$ cat config.mk
export PLATFORM = asap7
export DESIGN_NAME = port_uart_tx
export DESIGN_NICKNAME = d
export VERILOG_FILES = /design/src/rtl/port_uart_tx.sv
export SDC_FILE = /design/constraint.sdc
export NUM_CORES = 1
export LEC_CHECK = 0
export ABC_CLOCK_PERIOD_IN_PS = 330
export CORE_UTILIZATION = 60
export CORNER = TC
export DETAILED_ROUTE_END_ITERATION = 10
export DONT_BUFFER_PORTS = 1
export PLACE_DENSITY = 0.79
export SLEW_MARGIN = 20
export SYNTH_ARGS = -nofsm -noshare
export SYNTH_HDL_FRONTEND = slang
export SYNTH_SLANG_ARGS = --single-unit
$ cat constraint.sdc
# times in ps, capacitances in fF
create_clock -name clk -period 330 [get_ports clk]
set_clock_uncertainty 15 [all_clocks]
set_input_delay 16.5 -clock clk [delete_from_list [all_inputs] [get_ports clk]]
set_output_delay 16.5 -clock clk [all_outputs]
set_load 1 [all_outputs]
$ cat src/rtl/port_uart_tx.sv
// rtl/port_uart_tx.sv - port-mapped UART transmitter with byte FIFO and frame counter
// Optional even-parity bit after data bit 7: define PORT_UART_TX_PARITY_EN.
module port_uart_tx #(
  parameter int DIVISOR    = 16,
  parameter int FIFO_DEPTH = 8
) (
  input  logic       clk,
  input  logic       reset,
  input  logic [7:0] out_p0,
  input  logic [7:0] out_p1,
  output logic [7:0] in_p0,
  output logic [7:0] in_p1,
  output logic       tx
);

  localparam int PW = (FIFO_DEPTH > 1) ? $clog2(FIFO_DEPTH) : 1;
  localparam int CW = PW + 1;
  localparam int TW = $clog2(DIVISOR);

  typedef enum logic [2:0] {IDLE, START, DATA, PARITY, STOP} state_t;

  state_t        state, state_d;
  logic [TW-1:0] timer, timer_d;
  logic [2:0]    bit_idx, bit_idx_d;
  logic [7:0]    data_q, data_d;
  logic [7:0]    frame_cnt;
  logic          tx_d;

  logic [7:0]    mem [FIFO_DEPTH];
  logic [PW-1:0] wr_ptr, rd_ptr;
  logic [CW-1:0] count;
  logic          ack;
  logic          flush, full, empty, push, pop, bit_end, frame_done;
  logic [4:0]    count_ext;
  logic [3:0]    count_sat;
  logic          unused_cmd_bits;

  assign flush           = out_p1[0];
  assign unused_cmd_bits = ^out_p1[6:1];
  assign full            = (count == CW'(FIFO_DEPTH));
  assign empty           = (count == '0);
  // Full comes from the registered count, so a pop in the same cycle never frees room for a push.
  assign push            = (out_p1[7] != ack) && !full && !flush;
  assign bit_end         = (timer == TW'(DIVISOR - 1));

  always_ff @(posedge clk) begin
    if (push) mem[wr_ptr] <= out_p0;
  end

  always_ff @(posedge clk or posedge reset) begin
    if (reset) begin
      wr_ptr <= '0;
      rd_ptr <= '0;
      count  <= '0;
      ack    <= 1'b0;
    end else if (flush) begin
      wr_ptr <= '0;
      rd_ptr <= '0;
      count  <= '0;
    end else begin
      if (push) begin
        wr_ptr <= wr_ptr + PW'(1);
        ack    <= out_p1[7];
      end
      if (pop) rd_ptr <= rd_ptr + PW'(1);
      if (push && !pop)      count <= count + CW'(1);
      else if (pop && !push) count <= count - CW'(1);
    end
  end

  always_comb begin
    state_d    = state;
    timer_d    = bit_end ? '0 : timer + TW'(1);
    bit_idx_d  = bit_idx;
    data_d     = data_q;
    pop        = 1'b0;
    frame_done = 1'b0;
    case (state)
      IDLE: begin
        timer_d = '0;
        if (!empty && !flush) begin
          pop     = 1'b1;
          data_d  = mem[rd_ptr];
          state_d = START;
        end
      end
      START: begin
        if (bit_end) begin
          state_d   = DATA;
          bit_idx_d = '0;
        end
      end
      DATA: begin
        if (bit_end) begin
          bit_idx_d = bit_idx + 3'd1;
          if (bit_idx == 3'd7) begin
`ifdef PORT_UART_TX_PARITY_EN
            state_d = PARITY;
`else
            state_d = STOP;
`endif
          end
        end
      end
      PARITY: begin
        if (bit_end) state_d = STOP;
      end
      STOP: begin
        if (bit_end) begin
          frame_done = 1'b1;
          // Chain straight into the next start bit so queued bytes go out with no idle gap.
          if (!empty && !flush) begin
            pop     = 1'b1;
            data_d  = mem[rd_ptr];
            state_d = START;
          end else begin
            state_d = IDLE;
          end
        end
      end
      default: state_d = IDLE;
    endcase
  end

  always_comb begin
    tx_d = 1'b1;
    case (state)
      START:   tx_d = 1'b0;
      DATA:    tx_d = data_q[bit_idx];
      PARITY:  tx_d = ^data_q;
      default: tx_d = 1'b1;
    endcase
  end

  always_ff @(posedge clk or posedge reset) begin
    if (reset) begin
      state     <= IDLE;
      timer     <= '0;
      bit_idx   <= '0;
      data_q    <= '0;
      frame_cnt <= '0;
      tx        <= 1'b1;
    end else begin
      state   <= state_d;
      timer   <= timer_d;
      bit_idx <= bit_idx_d;
      data_q  <= data_d;
      tx      <= tx_d;
      if (frame_done) frame_cnt <= frame_cnt + 8'd1;
    end
  end

  assign count_ext = 5'(count);
  assign count_sat = (count_ext > 5'd15) ? 4'hF : count_ext[3:0];
  assign in_p0     = {ack, count_sat, (state != IDLE), empty, full};
  assign in_p1     = frame_cnt;

endmodule
==> results.json, run 1 <==
{
  "outcome": "complete, no violations",
  "pwr_density_cell_nw_per_um2": 16700,
  "wl_m4_um": 103,
  "grt_pass1_vias": 4669,
  "seq_area_frac_synth_pct": 43.6,
  "min_path_type": "in -> reg",
  "drive_gt1_share_pct": 31.9,
  "clock_path_buffers": 2,
  "peakVddDrop_mv": 8.32,
  "place_ws_ps": 22.6,
  "final_core_util_pct": 68.1,
  "grt_util_all_layers_pct": 8.85,
  "tightest_slew_ps": 139,
  "ys.flop_type": "DFFHQNx1",
  "worstSetupEndpointType": "flop",
  "root_buffer": "BUFx4",
  "setup_ws_ps": 5.93,
  "layout_common_cells": "74 x NAND2x1, 65 x INVx1, 64 x DFFHQNx1",
  "io_pins": 35,
  "cts.sinks": 102,
  "path_clk_slew_ps": 32,
  "clkLatencyLatePin_ps": 68,
  "layout.nets": 669,
  "antenna_left": 0,
  "path_class": "reg -> reg",
  "dieWidth_um": 13.2,
  "syn_inst": 570,
  "dr.pass1.iters": 4,
  "min_period_ps": 324,
  "hold_viol_final": 0,
  "max_cap_violations": 0,
  "drc_errors": 0,
  "slew_violations": 0,
  "dp_hpwl_um": 825,
  "synth_seq_cells": 102,
  "m2_length_um": 462,
  "vias": 4942,
  "route.m3.wl_um": 642,
  "syn_avg_cell_area_um2": 0.133,
  "initial_core_util_pct": 61.3,
  "syn_area_um2": 75.9,
  "grt_pass1_wl_um": 2070,
  "crit_fanout": 16,
  "fmax_mhz": 3090,
  "drtIter0Drc": 94,
  "p_leak_nw": 69.0,
  "slew_headroom_pct": 56.7,
  "gp_routability_congestion": 0.554,
  "grt-ovfl-total": 0,
  "ys_warn_count": 1,
  "area_delta_synth_final_pct": 11.1,
  "grt_max_degree": 67,
  "fp.dieH_um": 13.2,
  "worstPathArrival_ps": 376,
  "num_antenna_cells": 0,
  "fp-row-count": 41,
  "core_area_um2": 124,
  "start_kind": "flop",
  "crit_required_ps": 382,
  "ys_types": 32,
  "cts_htree_levels": 3,
  "postRouteWirelength_um": 1230,
  "portBuffers": 0,
  "ys_async_sr_fraction_pct": 37.3,
  "cts_made_buffers": 9,
  "die_area_um2": 175,
  "rsz0062_at_grt": "false",
  "setup_tns_ps": 0,
  "post-route-period-util_pct": 98.2,
  "cts_tree": "done",
  "final_common_cell": "NAND2x1",
  "vias_per_cell": 6.70,
  "wire_per_inst_um": 1.67,
  "setup_viol": 0
}
[cell type report]
cell class	count	area (um2)
multi-input cells	359	36.0
tie cells	38	1.66
well taps	82	2.39
inverters	65	2.84
flip-flops and latches	102	33.1
clock buffers	10	1.12
clock inverters	6	1.24
fillers	628	39.5
repair buffers	76	5.99
[per-stage QoR]
stage                     instances  cell area, um2  hold slack (ps)  total power [W]
after floorplan                 607            77.5             9.70          0.00114
after global placement          668            77.9            -2.47          0.00116
after global routing            738            84.3             5.29          0.00145
final                           738            84.3             8.36          0.00140
after detailed placement        668            77.9            -1.83          0.00118
after CTS                       737            84.1             4.22          0.00140
[cell families after synthesis]
group	after synthesis	synth area share (%)
and+or+nand+nor	199	24.0
AOI/OAI and AO/OA	139	18.9
buffers and inverters	108	8.94
DFF	102	43.6
xor gates and xnor gates	21	4.48
other	1	0.0577
[registers in the layout, indices dropped and copies added, names as in the netlist, 4 cells and up]
| name | cells |
|---|---|
| count | 4 |
| mem | 64 |
| timer | 4 |
| data_q | 8 |
| in_p1 | 8 |
[per-layer routing]
layer,vias to the layer above,track usage [%],part of all wire [%]
M7,-,0,0
M5,0,2.03,1.7
M6,0,0,0
M2,2691,19.2,38
M3,222,19.1,52
M4,26,2.83,8.4
M1,2003,-,-
[worst paths after layout]
kind,to,depth (start not counted),start,slack (ps)
worst max-delay path,mem[1][6],7,count[2],6
min in group asynchronous,in_p1[0],6,reset,9
worst max register to register,mem[1][6],7,count[2],6
max in group asynchronous,tx,6,reset,244
worst min-delay path,state[0],4,out_p1[0],8
worst min register to register,mem[6][6],2,mem[6][6],49
[critical path: stages (launching register included)]
cell,delay (ps)
DFFASRHQNx1,84
NAND3x2,38
OA211x2,44
AND4x1,37
BUFx3,38
NOR2x1,17
AO21x1,25
BUFx2,19
[synth_stat cells (14+ instances only)]
library cell / n / area, um2
AND2x2: 14 / 1.22
AND3x1: 14 / 1.22
AO21x1: 46 / 4.02
BUFx2: 22 / 1.60
DFFASRHQNx1: 38 / 14.4
DFFHQNx1: 64 / 18.7
INVx1: 65 / 2.84
NAND2x1: 74 / 6.47
NOR2x1: 35 / 3.06
OA211x2: 36 / 4.20
OA21x2: 40 / 4.08
OR3x1: 28 / 2.45
XNOR2x2: 18 / 2.89
[power by group]
group	switching, W	internal [W]	leakage, nW
registers	0.0000926	0.000524	20.0
logic	0.000235	0.000348	46.8
clock network	0.000131	0.0000740	2.12
total	0.000458	0.000945	69.0
[timing repair]
item                                    in CTS  in global routing
resized for setup                            0                  0
hold endpoints to repair                    99                  0
endpoints found under the setup margin       0                  5
setup buffers                                0                  1
hold buffers                                53                  0
Note: power is estimated with default switching activity, not from simulation.
==> inputs of run 2 (changes only) <==
--- a/config.mk
+++ b/config.mk
@@ -11,6 +11,8 @@
 export DETAILED_ROUTE_END_ITERATION = 10
 export DONT_BUFFER_PORTS = 1
 export PLACE_DENSITY = 0.79
+export RECOVER_POWER = 25
+export SETUP_SLACK_MARGIN = 5.0
 export SLEW_MARGIN = 20
 export SYNTH_ARGS = -nofsm -noshare
 export SYNTH_HDL_FRONTEND = slang
==> results.json, run 2 (synthesis gave the netlist of run 1 again) <==
{
  "vias": 4940,
  "vias_per_cell": 6.73,
  "grt_max_degree": 67,
  "dr.max_layer_used": "M5",
  "final_common_cell": "NAND2x1",
  "worstSetupEndpointType": "flop",
  "antenna_left": 0,
  "grt-ovfl-total": 0,
  "dr.pass1.iters": 4,
  "grt_pass1_wl_um": 2060,
  "initial_core_util_pct": 61.3,
  "fmax_mhz": 3120,
  "cts_htree_levels": 3,
  "cts_tree": "done",
  "power_w": 0.00139,
  "crit_required_ps": 380,
  "setup_viol": 0,
  "p_leak_nw": 68.6,
  "slew_violations": 0,
  "final_core_util_pct": 67.9,
  "io_pins": 35,
  "postRouteWirelength_um": 1220,
  "dieWidth_um": 13.2,
  "area_delta_synth_final_pct": 10.7,
  "path_clk_slew_ps": 32,
  "top_register": "mem",
  "die_area_um2": 175,
  "max_cap_violations": 0,
  "slew_headroom_pct": 57.1,
  "post-route-period-util_pct": 97.3,
  "fill_cells": 631,
  "root_buffer": "BUFx4",
  "drtIter0Drc": 89,
  "fp-row-count": 41,
  "cts_made_buffers": 9,
  "pwr_density_cell_nw_per_um2": 16600,
  "peakVddDrop_mv": 8.29,
  "crit_slowest_cell": "DFFASRHQNx1",
  "min_path_cells": 5,
  "setup_tns_ps": 0,
  "tightest_slew_ps": 137,
  "path_class": "reg -> reg",
  "route.m3.wl_um": 638,
  "rsz0062_at_grt": "false",
  "drc_errors": 0,
  "outcome": "complete, no violations",
  "cts.sinks": 102,
  "portBuffers": 0,
  "min_period_ps": 321,
  "drive_gt1_share_pct": 31.4,
  "wire_per_inst_um": 1.66,
  "grt_util_all_layers_pct": 8.81,
  "clkLatencyLatePin_ps": 67,
  "m2_length_um": 460,
  "cpPeakStageDelay_ps": 84,
  "layout_common_cells": "74 x NAND2x1, 65 x INVx1, 64 x DFFHQNx1",
  "rr_worst_depth": 7,
  "dp_hpwl_um": 825,
  "core_area_um2": 124,
  "num_antenna_cells": 0,
  "crit_chain": "NAND3x2 -> OA211x2 -> AND4x1 -> BUFx3 -> NOR2x1 -> AO21x1 -> BUFx2",
  "hold_viol_final": 0,
  "wl_m4_um": 102,
  "start_kind": "flop",
  "worstPathArrival_ps": 371,
  "grt_pass1_vias": 4644,
  "fp.dieH_um": 13.2,
  "gp_routability_congestion": 0.554,
  "min_path_type": "in -> reg",
  "crit_fanout": 16,
  "largest_reg_flops": 64,
  "clock_path_buffers": 2,
  "layout.nets": 665
}
## run 2: critical path, delay by kind of cell, from the launching register on
family | cells | cell delay [ps]
AOI/OAI and AO/OA | 2 | 68
buffers and inverters | 2 | 56
and+or+nand+nor | 3 | 90
DFF | 1 | 84
## run 2: final cells by class
| cell class | instances | area, um2 | share of cell area [%] |
|---|---|---|---|
| multi-input combinational | 359 | 36.0 | 42.8 |
| sequential | 102 | 33.1 | 39.4 |
| timing repair buffer | 72 | 5.69 | 6.77 |
| inverter | 65 | 2.84 | 3.39 |
| tap | 82 | 2.39 | 2.85 |
| tie | 38 | 1.66 | 1.98 |
| clock inverter | 6 | 1.24 | 1.48 |
| clock buffer | 10 | 1.12 | 1.34 |
## run 2: per-stage QoR
step                hold WS (ps)  instance area [um2]  worst slack [ps]  instances
global placement           -2.47                 77.9              26.2        668
finish                      8.57                 84.0              9.00        734
floorplan                   9.70                 77.5              21.5        607
global route                5.29                 84.0              6.99        734
detailed placement         -1.83                 77.9              22.6        668
CTS                         4.22                 83.8              10.5        733
## run 2: path summary, 6_finish.rpt
path                       startpoint   endpoint  slack, ps
hold / removal              out_p1[7]  wr_ptr[0]          9
max in group asynchronous       reset         tx        244
setup reg to reg             count[2]  mem[5][2]          9
hold reg to reg             mem[6][6]  mem[6][6]         49
setup / recovery             count[2]  mem[5][2]          9
min in group asynchronous       reset  data_q[6]         12
## run 2: power by group
part | switching [W] | total, W | internal (W)
clock network | 0.000131 | 0.000205 | 0.0000740
logic | 0.000232 | 0.000573 | 0.000341
registers | 0.0000926 | 0.000616 | 0.000524
total | 0.000455 | 0.00139 | 0.000938
## run 2: per-layer routing
| layer | up-vias | track usage (%) |
|---|---|---|
| M7 | - | 0 |
| M6 | 0 | 0 |
| M5 | 0 | 2.03 |
| M4 | 22 | 2.83 |
| M3 | 225 | 18.9 |
| M2 | 2698 | 19.2 |
| M1 | 1995 | - |
## run 2: timing repair
item                       CTS  global route
hold endpoints to repair    99             0
setup endpoints to repair    0             5
gates resized for setup      0             0
setup buffers                0             1
hold buffers                49             0
